[config.mk]
export PLATFORM = ihp-sg13g2
export DESIGN_NAME = arm_dmem_responder
export DESIGN_NICKNAME = d
export VERILOG_FILES = /design/src/rtl/arm_dmem_responder.sv
export SDC_FILE = /design/constraint.sdc
export NUM_CORES = 2
export LEC_CHECK = 0
export BUFFER_PORTS_ARGS = -buffer_cell sg13g2_buf_2
export CAP_MARGIN = 25
export CORE_ASPECT_RATIO = 0.7
export CORE_MARGIN = 25
export CORE_UTILIZATION = 40
export CTS_CLUSTER_SIZE = 8
export DETAILED_ROUTE_END_ITERATION = 16
export GPL_ROUTABILITY_DRIVEN = 1
export PLACE_DENSITY = 0.66
export SYNTH_ARGS = -nofsm -noshare
export SYNTH_HDL_FRONTEND = slang
export SYNTH_SLANG_ARGS = --single-unit
[constraint.sdc]
create_clock -name clk -period 1.9 [get_ports clk]
set_input_delay 0.19 -clock clk [delete_from_list [all_inputs] [get_ports clk]]
set_output_delay 0.19 -clock clk [all_outputs]
set_load 0.01 [all_outputs]
[src/rtl/arm_dmem_responder.sv]
// Data-memory responder: word RAM plus an MMIO page (OUT, CYCLES, STORES, TX FIFO, STATUS).
// Optional misaligned-access trap enabled by defining ARM_DMEM_MISALIGN_TRAP_EN.
module arm_dmem_responder #(
    parameter int          RAM_WORDS  = 64,
    parameter logic [31:0] MMIO_BASE  = 32'hFFFF_0000,
    parameter int          FIFO_DEPTH = 8
) (
    input  logic        clk,
    input  logic        reset,
    input  logic        MemWrite,
    input  logic [31:0] ALUResult,
    input  logic [31:0] WriteData,
    output logic [31:0] ReadData,
    output logic        TxValid,
    output logic [31:0] TxData,
    input  logic        TxReady,
    output logic [31:0] LedOut,
    output logic        ErrMisalign
);

    localparam int RAW = $clog2(RAM_WORDS);
    localparam int FAW = $clog2(FIFO_DEPTH);
    localparam logic [31:0] RAM_BYTES = 32'(4 * RAM_WORDS);

    typedef enum logic [2:0] {
        OFF_OUT    = 3'd0,
        OFF_CYCLES = 3'd1,
        OFF_STORES = 3'd2,
        OFF_TXDATA = 3'd3,
        OFF_STATUS = 3'd4
    } mmioOff_e;

    logic [31:0]    ram [RAM_WORDS];
    logic [31:0]    fifoMem [FIFO_DEPTH];
    logic [FAW-1:0] rdPtr, wrPtr;
    logic [FAW:0]   count;
    logic           ovf;
    logic [31:0]    outReg, cycles, stores;
    logic           errFlag;

    logic           ramHit, mmioHit, misAlign, storeOk;
    logic [RAW-1:0] ramIdx;
    mmioOff_e       off;
    logic           full, empty, push, pop, pushAcc, ovfSet, ovfClr;
    logic [31:0]    status;

    assign ramHit  = ALUResult < RAM_BYTES;
    assign mmioHit = ALUResult[31:16] == MMIO_BASE[31:16];
    assign ramIdx  = ALUResult[RAW+1:2];
    assign off     = mmioOff_e'(ALUResult[4:2]);

`ifdef ARM_DMEM_MISALIGN_TRAP_EN
    assign misAlign = ALUResult[1:0] != 2'b00;
`else
    assign misAlign = 1'b0;
`endif

    // Misaligned stores are swallowed entirely when the trap is enabled.
    assign storeOk = MemWrite && !misAlign;

    assign empty   = count == '0;
    assign full    = count == (FAW+1)'(FIFO_DEPTH);
    assign TxValid = !empty;
    assign TxData  = TxValid ? fifoMem[rdPtr] : 32'd0;
    assign pop     = TxValid && TxReady;
    assign push    = storeOk && mmioHit && off == OFF_TXDATA;
    assign pushAcc = push && (!full || pop);
    assign ovfSet  = push && full && !pop;
    assign ovfClr  = storeOk && mmioHit && off == OFF_STATUS && WriteData[2];
    assign status  = {{(27-FAW){1'b0}}, count, 1'b0, ovf, full, empty};

    assign LedOut      = outReg;
    assign ErrMisalign = errFlag;

    always_comb begin
        ReadData = 32'd0;
        if (misAlign && (ramHit || mmioHit)) begin
            ReadData = 32'hDEAD_BEEF;
        end else if (ramHit) begin
            ReadData = ram[ramIdx];
        end else if (mmioHit) begin
            case (off)
                OFF_OUT:    ReadData = outReg;
                OFF_CYCLES: ReadData = cycles;
                OFF_STORES: ReadData = stores;
                OFF_STATUS: ReadData = status;
                default:    ReadData = 32'd0;
            endcase
        end
    end

    // Storage arrays carry no reset; the FIFO head is masked through TxValid instead.
    always_ff @(posedge clk) begin
        if (storeOk && ramHit) begin
            ram[ramIdx] <= WriteData;
        end
        if (pushAcc) begin
            fifoMem[wrPtr] <= WriteData;
        end
    end

    always_ff @(posedge clk) begin
        if (reset) begin
            outReg  <= 32'd0;
            cycles  <= 32'd0;
            stores  <= 32'd0;
            rdPtr   <= '0;
            wrPtr   <= '0;
            count   <= '0;
            ovf     <= 1'b0;
            errFlag <= 1'b0;
        end else begin
            cycles <= cycles + 32'd1;
            if (storeOk && ramHit) begin
                stores <= stores + 32'd1;
            end
            if (storeOk && mmioHit && off == OFF_OUT) begin
                outReg <= WriteData;
            end
            if (pushAcc) begin
                wrPtr <= wrPtr + 1'b1;
            end
            if (pop) begin
                rdPtr <= rdPtr + 1'b1;
            end
            if (pushAcc && !pop) begin
                count <= count + 1'b1;
            end else if (pop && !pushAcc) begin
                count <= count - 1'b1;
            end
            // A clear racing an overflow loses so the overflow is never hidden.
            if (ovfSet) begin
                ovf <= 1'b1;
            end else if (ovfClr) begin
                ovf <= 1'b0;
            end
            if (misAlign && (MemWrite || ramHit || mmioHit)) begin
                errFlag <= 1'b1;
            end
        end
    end

endmodule
[ihp-sg13g2_excerpts/config.mk]
# From ihp-sg13g2/config.mk (excerpt)
# The design's config.mk overrides what is set with ?=.
export DONT_USE_CELLS += \
sg13g2_lgcp_1 \
sg13g2_sighold \
sg13g2_slgcp_1 \
sg13g2_dfrbp_2
export CORE_MARGIN ?= 17.5
export PLACE_DENSITY ?= 0.65
export MIN_ROUTING_LAYER    ?= Metal2
export MAX_ROUTING_LAYER    ?= Metal5
[ihp-sg13g2_excerpts/tech.lef]
# From ihp-sg13g2/lef/sg13g2_tech.lef (excerpt)
LAYER Metal2
  TYPE ROUTING ;
  DIRECTION VERTICAL ;
  PITCH 0.48 ;
  WIDTH 0.20 ;
END Metal2
LAYER Metal3
  TYPE ROUTING ;
  DIRECTION HORIZONTAL ;
  PITCH 0.42 ;
  WIDTH 0.20 ;
END Metal3
LAYER Metal4
  TYPE ROUTING ;
  DIRECTION VERTICAL ;
  PITCH 0.48 ;
  WIDTH 0.20 ;
END Metal4
LAYER Metal5
  TYPE ROUTING ;
  DIRECTION HORIZONTAL ;
  PITCH 0.42 ;
  WIDTH 0.20 ;
END Metal5
# From ihp-sg13g2/lef/sg13g2_stdcell.lef (excerpt)
SITE CoreSite
  CLASS CORE ;
  SIZE 0.48 BY 3.78 ;
END CoreSite
[ihp-sg13g2_excerpts/setRC.tcl]
# From ihp-sg13g2/setRC.tcl (excerpt)
# Resistance in kohm and capacitance in pF, per um of wire. Final timing uses extracted values instead.
set_layer_rc -layer Metal2 -resistance 2.53519E-03 -capacitance 1.69121E-04
set_layer_rc -layer Metal3 -resistance 1.54329E-03 -capacitance 1.82832E-04
set_layer_rc -layer Metal4 -resistance 6.31424E-04 -capacitance 1.66454E-04
set_layer_rc -layer Metal5 -resistance 6.84051E-04 -capacitance 8.57431E-05
set_wire_rc -signal -resistance 2.07259E-03 -capacitance 1.73072E-04
set_wire_rc -clock -resistance 2.48603E-03 -capacitance 1.44812E-04
[ihp-sg13g2_excerpts/cells.lib]
/* An excerpt, not the whole library; the values are those that the flow read. It holds, for a
   selection of cell families, the type with the most instances after synthesis. It also covers part
   of the worst setup path after layout. Delay tables are given for some arcs of that path. Further
   tables are examples, with their first few index points only. Everything else is left out. */
/* ihp-sg13g2/lib/sg13g2_stdcell_typ_1p20V_25C.lib */
library (sg13g2_stdcell_typ_1p20V_25C) {
  delay_model : table_lookup;
  capacitive_load_unit (1,pf);
  leakage_power_unit : "1pW";
  time_unit : "1ns";
  voltage_unit : "1V";
  nom_temperature : 25;
  nom_voltage : 1.2;
  operating_conditions (sg13g2_stdcell_typ_1p20V_25C) {
    process : 1;
    temperature : 25;
    voltage : 1.2;
  }
  lu_table_template (TIMING_DELAY_7x7ds1) {
    variable_1 : input_net_transition;
    variable_2 : total_output_net_capacitance;
  }
  power_lut_template (passive_POWER_7x1ds1) {
    variable_1 : input_transition_time;
  }
  cell (sg13g2_buf_1) {
    area : 7.2576;
    cell_leakage_power : 110.317;
    pin (X) {
      direction : "output";
      function : "A";
      max_capacitance : 0.3;
    }
    pin (A) {
      direction : "input";
      capacitance : 0.00226339;
      rise_capacitance : 0.00229273;
      fall_capacitance : 0.00223405;
    }
  }
  cell (sg13g2_buf_16) {
    area : 45.36;
    pin (X) {
      direction : "output";
      function : "A";
      max_capacitance : 4.8;
      timing () {
        related_pin : "A";
        timing_sense : positive_unate;
        timing_type : combinational;
        cell_fall (TIMING_DELAY_7x7ds1) {
          index_1 ("0.0186, 0.0966, 0.174, 0.3294, 0.6408, 1.263, 2.5074");
          index_2 ("0.001, 0.3744, 0.624, 1.0368, 1.728, 2.88, 4.8");
          values ( \
            "0.0631229, 0.12956, 0.165312, 0.223308, 0.320019, 0.480939, 0.749005", \
            "0.100157, 0.167888, 0.203552, 0.261638, 0.358405, 0.519348, 0.78702", \
            "0.124746, 0.194519, 0.230303, 0.288416, 0.385101, 0.546034, 0.813954", \
            "0.160312, 0.234926, 0.270804, 0.328902, 0.425571, 0.586231, 0.854067", \
            "0.208986, 0.292811, 0.329244, 0.386726, 0.482565, 0.643289, 0.910704", \
            "0.26891, 0.367907, 0.406347, 0.464199, 0.560185, 0.719694, 0.985989", \
            "0.346639, 0.465055, 0.50836, 0.569306, 0.66554, 0.826143, 1.0922" \
          );
        }
      }
    }
    pin (A) {
      direction : "input";
      capacitance : 0.0170499;
      rise_capacitance : 0.0173358;
      fall_capacitance : 0.016764;
    }
  }
  cell (sg13g2_dfrbpq_1) {
    area : 48.9888;
    cell_leakage_power : 510.516;
    pin (Q) {
      direction : "output";
      function : "IQ";
      max_capacitance : 0.3;
    }
    pin (CLK) {
      direction : "input";
      capacitance : 0.00276968;
      rise_capacitance : 0.00296935;
      fall_capacitance : 0.00253673;
      internal_power () {
        rise_power (passive_POWER_7x1ds1) {
          index_1 ("0.0186, 0.0966, 0.174");
          values ( \
            "0.0110468, 0.0106605, 0.0106869" \
          );
        }
      }
    }
    pin (D) {
      direction : "input";
      capacitance : 0.00141962;
      rise_capacitance : 0.00140953;
      fall_capacitance : 0.00142972;
    }
    pin (RESET_B) {
      direction : "input";
      capacitance : 0.00508666;
      rise_capacitance : 0.00509659;
      fall_capacitance : 0.00507838;
    }
    ff (IQ,IQN) {
      clear : "RESET_B'";
      clocked_on : "CLK";
      next_state : "D";
    }
  }
  cell (sg13g2_mux2_1) {
    area : 18.144;
    cell_leakage_power : 246.339;
    pin (X) {
      direction : "output";
      function : "(!S*A0)+(S*A1)";
      max_capacitance : 0.3;
    }
    pin (A0) {
      direction : "input";
      capacitance : 0.00278055;
      rise_capacitance : 0.00282301;
      fall_capacitance : 0.00273808;
    }
    pin (A1) {
      direction : "input";
      capacitance : 0.00288461;
      rise_capacitance : 0.0029269;
      fall_capacitance : 0.00284232;
    }
    pin (S) {
      direction : "input";
      capacitance : 0.00505031;
      rise_capacitance : 0.00509659;
      fall_capacitance : 0.00500403;
    }
  }
  cell (sg13g2_nand2_1) {
    area : 7.2576;
    cell_leakage_power : 81.2456;
    pin (Y) {
      direction : "output";
      function : "!(A*B)";
      max_capacitance : 0.3;
    }
    pin (A) {
      direction : "input";
      capacitance : 0.00288593;
      rise_capacitance : 0.00292764;
      fall_capacitance : 0.00284422;
    }
    pin (B) {
      direction : "input";
      capacitance : 0.00297812;
      rise_capacitance : 0.00309603;
      fall_capacitance : 0.0028602;
    }
  }
  cell (sg13g2_o21ai_1) {
    area : 9.072;
    pin (Y) {
      direction : "output";
      function : "!((A1+A2)*B1)";
      max_capacitance : 0.3;
      timing () {
        related_pin : "A2";
        timing_sense : negative_unate;
        timing_type : combinational;
        cell_rise (TIMING_DELAY_7x7ds1) {
          index_1 ("0.0186, 0.0966, 0.174, 0.3294, 0.6408, 1.263, 2.5074");
          index_2 ("0.001, 0.0234, 0.039, 0.0648, 0.108, 0.18, 0.3");
          values ( \
            "0.0584838, 0.216364, 0.323736, 0.501108, 0.797254, 1.29094, 2.11355", \
            "0.0878974, 0.251992, 0.359716, 0.537206, 0.834034, 1.32767, 2.1505", \
            "0.108542, 0.286795, 0.394957, 0.572486, 0.869307, 1.3633, 2.186", \
            "0.138326, 0.351492, 0.466028, 0.646014, 0.942668, 1.43697, 2.25916", \
            "0.182284, 0.454787, 0.590403, 0.787454, 1.09313, 1.58775, 2.4096", \
            "0.246029, 0.602823, 0.773941, 1.01491, 1.36082, 1.8818, 2.7062", \
            "0.341258, 0.812032, 1.03885, 1.34698, 1.78162, 2.39048, 3.28783" \
          );
        }
      }
    }
    pin (A1) {
      direction : "input";
      capacitance : 0.00337155;
      rise_capacitance : 0.00346418;
      fall_capacitance : 0.00327892;
    }
    pin (A2) {
      direction : "input";
      capacitance : 0.0033406;
      rise_capacitance : 0.00352754;
      fall_capacitance : 0.00315366;
    }
    pin (B1) {
      direction : "input";
      capacitance : 0.00320963;
      rise_capacitance : 0.00329962;
      fall_capacitance : 0.00311964;
    }
  }
}
# Use of the excerpt's cells after synthesis
[synth_cell_usage] cell="mux2_1" count=2526 total_area_um2=45831.7
[synth_cell_usage] cell="dfrbpq_1" count=2414 total_area_um2=118259.0
[synth_cell_usage] cell="buf_1" count=429 total_area_um2=3113.5
[synth_cell_usage] cell="nand2_1" count=219 total_area_um2=1589.4
[synth_cell_usage] cell="o21ai_1" count=140 total_area_um2=1270.1
[synth_cell_usage] cell="buf_16" count=12 total_area_um2=544.3
[synth_cell_usage] cell="other types (32)" count=2066 total_area_um2=35918.0
[synth_cell_usage] cell="total" count=7806 total_area_um2=206526.0

# Worst setup path after layout, arc by arc
# Loads are pin plus wire capacitance. Wire resistance can move a delay away from a plain table lookup.
[layout_launch] path_type="input to output" input_arrival_ns=0.1900
[layout_arcs] cell="buf_4" pins="A to X" edge_in_out="rise to rise" input_wire_delay_ns=0.0015 input_transition_ns=0.0030 fanout=8 load_pF=0.0868 cell_delay_ns=0.1276
[layout_arcs] cell="buf_8" pins="A to X" edge_in_out="rise to rise" input_wire_delay_ns=0.0063 input_transition_ns=0.1026 fanout=3 load_pF=0.0134 cell_delay_ns=0.1005
[layout_arcs] cell="nand2b_1" pins="A_N to Y" edge_in_out="rise to rise" input_wire_delay_ns=0.0002 input_transition_ns=0.0242 fanout=3 load_pF=0.0255 cell_delay_ns=0.1258
[layout_arcs] cell="nor2_2" pins="A to Y" edge_in_out="rise to fall" input_wire_delay_ns=0.0004 input_transition_ns=0.1164 fanout=2 load_pF=0.0132 cell_delay_ns=0.0777
[layout_arcs] cell="buf_8" pins="A to X" edge_in_out="fall to fall" input_wire_delay_ns=0.0001 input_transition_ns=0.0487 fanout=4 load_pF=0.1057 cell_delay_ns=0.1101
[layout_arcs] cell="buf_16" pins="A to X" edge_in_out="fall to fall" input_wire_delay_ns=0.0092 input_transition_ns=0.0590 fanout=5 load_pF=0.0462 cell_delay_ns=0.0901
[layout_arcs] cell="buf_4" pins="A to X" edge_in_out="fall to fall" input_wire_delay_ns=0.0001 input_transition_ns=0.0255 fanout=5 load_pF=0.0588 cell_delay_ns=0.1038
[layout_arcs] cell="a22oi_1" pins="A2 to Y" edge_in_out="fall to rise" input_wire_delay_ns=0.0003 input_transition_ns=0.0593 fanout=1 load_pF=0.0143 cell_delay_ns=0.1559
[layout_arcs] cell="nand4_1" pins="B to Y" edge_in_out="rise to fall" input_wire_delay_ns=0.0003 input_transition_ns=0.1539 fanout=1 load_pF=0.0463 cell_delay_ns=0.4831
[layout_arcs] cell="o21ai_1" pins="A2 to Y" edge_in_out="fall to rise" input_wire_delay_ns=0.0028 input_transition_ns=0.5269 fanout=1 load_pF=0.0058 cell_delay_ns=0.2199
[layout_arcs] cell="o21ai_1" pins="A2 to Y" edge_in_out="rise to fall" input_wire_delay_ns=0.0000 input_transition_ns=0.1634 fanout=1 load_pF=0.0658 cell_delay_ns=0.3699
[layout_arcs] cell="buf_4" pins="A to X" edge_in_out="fall to fall" input_wire_delay_ns=0.0057 input_transition_ns=0.3873 fanout=1 load_pF=0.0117 cell_delay_ns=0.1768
[layout_arcs] cell="buf_8" pins="A to X" edge_in_out="fall to fall" input_wire_delay_ns=0.0002 input_transition_ns=0.0403 fanout=1 load_pF=0.0172 cell_delay_ns=0.0791
[layout_path_end] t_arrival_ns=2.4378 required_ns=1.7100 path_slack_ns=-0.7278

==> metrics.md <==
| Metric | Value |
|---|---|
| Metal2 wire length | around 250,000 µm |
| Clock Sinks | roughly 2,400 |
| Routed length on Metal3 | 289,000 µm |
| Port buffer count | approximately 160 |
| Slew Limit Headroom | approximately three quarters |
| Pins over their fanout limit | 0 |
| Register area share after synthesis | between 50% and 60% |
| Post-DR vias/cell | between 6 and 7 |
| Die Ht | around 650 µm |
| Metal4 Usage GRT | 0.147% |
| Cell count of the worst reg-to-reg path | 7 |
| CTS tree | done |
| Post-route ant nets | 0 |
| CTS clk-pin slew, worst paths | roughly 30 ps |
| Worst Hold Class | primary input to flop |
| Worst Path Required | about 1700 ps |
| Worst r2r src | stores[7] |
| Gpl congestion | 0.530 |
| Core footprint | 0.513 mm² |
| CP Class | primary input to output port |
| Metal2 usage | between 20% and 30% |
| Share of layout cells above drive strength 1 | ~17% |
| Nets | 11,900 |
| DR pass1 iterations | 5 |
| Hold EP | ram[51][27] |
| Crit path DAT | roughly 2400 ps |
| Die X | 909 µm |
| Critical R2R Capture | stores[31] |
| I/O pin cnt | between 150 and 200 |
| Synth warn | 1 |
| # Max-Cap Violations | 0 |
| Initial antenna violation count | 5 |
| RSZ-0062 raised after global routing | true |
| Cell row count | about 160 |
| Tap cell count | 0 |
| Failing checks | setup timing |
| Die Area | slightly below 0.6 mm² |
| Pwr Density | approximately 450 mW/mm² |
| Startpoint Class | primary input |
| Metal4 WL | between 10,000 and 15,000 µm |
| VDD IR max | around 0.019 V |
| Status | finished, violations left |
| Iter 0 DRT Violations | 4,339 |
| Setup WS pre-CTS | -1000 ps |
| Largest net degree at the start of global routing | 9 |
| Tot Pwr | 121 mW |
| Global-route usage over all layers | about an eighth |
| Fin. max-slew vios | 0 |
| Synth Cell Area | roughly 0.21 mm² |
| Final worst slack | -728 ps |
| Hold Slack | around 160 ps |
| Setup Skew | between 7 and 8 ps |
| Worst-Margin Slew | between 600 and 700 ps |
| Synth unique cells | 38 |
| Worst-path fanout max | 8 |
| Grt Metal3 use | between 20% and 30% |
| Avg Inst Size Synth | between 20 and 30 µm² |
| Tmin final | around 2600 ps |
| Top_reg_cell synth | dfrbpq_1 |
| DR WL/cell | about 47 µm |
| Vias in the first global route | approximately 80,000 |
| Area Overhead vs Synth | 28.7% |
| Hold Path Origin | WriteData[27] |
| Setup violators final | 67 |
| # DRC | 0 |
| Syn Inst Count | 7,806 |
| Clock buffer depth | 4 |
| Final Cell Area | 0.266 mm² |
| Clk root buf | buf_16 |
| Reg2Reg Setup Slack | around 270 ps |
| FMAX | ~380 MHz |
| Leak | 17,700 nW |
| Hold path depth | 2 |
| Crit end category | output port |
| GRT Max-Usage Layer | Metal2 |
| Post-DP Area | about 0.24 mm² |
| CTS H-Tree Depth | 6 |
| Clk Latency, worst-skew pair | about 440 ps |
| Final hold vios | 0 |
| First-pass GRT wire length | approximately 760,000 µm |
| Detailed placer's ending HPWL | approximately 440,000 µm |
| Remaining global-route overflow | 0 |
| CTS Buf Count | between 300 and 400 |
| Tcrit/Tclk final | 138% |
| Initial Util | 40.3% |
| Via count | between 70,000 and 80,000 |
| Routed WL | roughly 560,000 µm |
| Synth Register Bits | around 2,400 |
[cell type report]
class | count | area [µm²]
diodes | 1 | 5.44
clock buffers | 393 | 17800
clock inverters | 1 | 7.26
fillers | 26000 | 247000
inverters | 27 | 151
multi-input cells | 4395 | 78200
flip-flops and latches | 2414 | 118000
tie cells | 2415 | 17500
repair buffers | 2187 | 33700
[registers in the layout (all words and copies together) (netlist names), 3 cells and up, named ones only]
register and count:
ram 2048, count 4, cycles 32, stores 32
fifoMem 256, rdPtr 3, wrPtr 3, LedOut 32
[worst max-delay path, cell delays in order]
cell and delay (ps):
buf_4 130, buf_8 100, nand2b_1 130, nor2_2 80
buf_8 110, buf_16 90, buf_4 100, a22oi_1 160
nand4_1 480, o21ai_1 220, o21ai_1 370, buf_4 180
buf_8 80
[routing by layer]
metal   share of wire (%)  up-vias
Metal1                  -    36500
Metal2                 45    35600
Metal3                 51     1564
Metal4                2.1      141
Metal5                1.3        -
[cells by family (layout without fill, tap and decap cells)]
kind of cell | after synthesis | in the layout | synth area share, %
mux | 3011 | 3011 | 31.1
flops | 2414 | 2414 | 57.3
buf+inv | 995 | 2608 | 5.18
simple gates | 777 | 777 | 3.25
compound gates | 539 | 539 | 2.69
xor+xnor | 68 | 68 | 0.478
other cells | 2 | 2416 | 0.00703
[cells in the final DEF (no fill, tap or decap), types with 147 or more instances in the layout]
| master | instances |
|---|---|
| a22oi_1 | 188 |
| buf_1 | 785 |
| buf_16 | 585 |
| buf_2 | 445 |
| buf_4 | 287 |
| buf_8 | 455 |
| dfrbpq_1 | 2369 |
| mux2_1 | 2518 |
| mux4_1 | 485 |
| nand2_1 | 184 |
| nor2_1 | 147 |
| tiehi | 2414 |
[per-stage QoR]
step | TNS, ps | util [%] | std cells
after floorplan | 0 | - | 10200
after global placement | -1325330 | 47.2 | 11300
after detailed placement | -1185730 | 47.2 | 11300
after CTS | -13680 | 51.6 | 11800
after global routing | -18420 | 51.9 | 11800
final | -10590 | 51.9 | 11800
[worst max-delay path by stage]
stage,cells after the start,end,from
global route,7,ReadData[25],ram[38][25]
global placement,12,ReadData[25],ALUResult[7]
finish,13,ReadData[25],ALUResult[6]
detailed placement,14,ReadData[25],ALUResult[5]
CTS,7,ReadData[25],ram[39][25]
floorplan,9,ReadData[28],ALUResult[3]
[repair_timing]
item | in CTS | in global routing
setup buffers | 111 | 39
pin swaps | 157 | 124
resized for setup | 464 | 199
hold endpoints to repair | 97 | 0
endpoints found under the setup margin | 330 | 65
hold buffers | 23 | 0
[cells in the mapped netlist (27+ instances only)]
master | n | area share, %
a22oi_1 | 188 | 0.99
xor2_1 | 35 | 0.25
buf_1 | 429 | 1.5
nand4_1 | 69 | 0.36
inv_1 | 27 | 0.071
buf_2 | 226 | 0.99
xnor2_1 | 33 | 0.23
mux4_1 | 485 | 8.9
nand2_1 | 219 | 0.77
buf_8 | 52 | 0.59
and2_1 | 49 | 0.22
dfrbpq_1 | 2414 | 57
nor2_1 | 167 | 0.59
nand2b_1 | 97 | 0.43
nand3_1 | 65 | 0.29
o21ai_1 | 140 | 0.61
a221oi_1 | 50 | 0.35
a21oi_1 | 147 | 0.65
mux2_1 | 2526 | 22
buf_4 | 249 | 1.8
[power breakdown]
part	internal [mW]	total, mW	switching, mW
registers	68.9	68.9	0.0350
logic	2.45	5.72	3.27
clock network	30.1	46.2	16.1
Note: power is estimated with default switching activity, not from simulation.
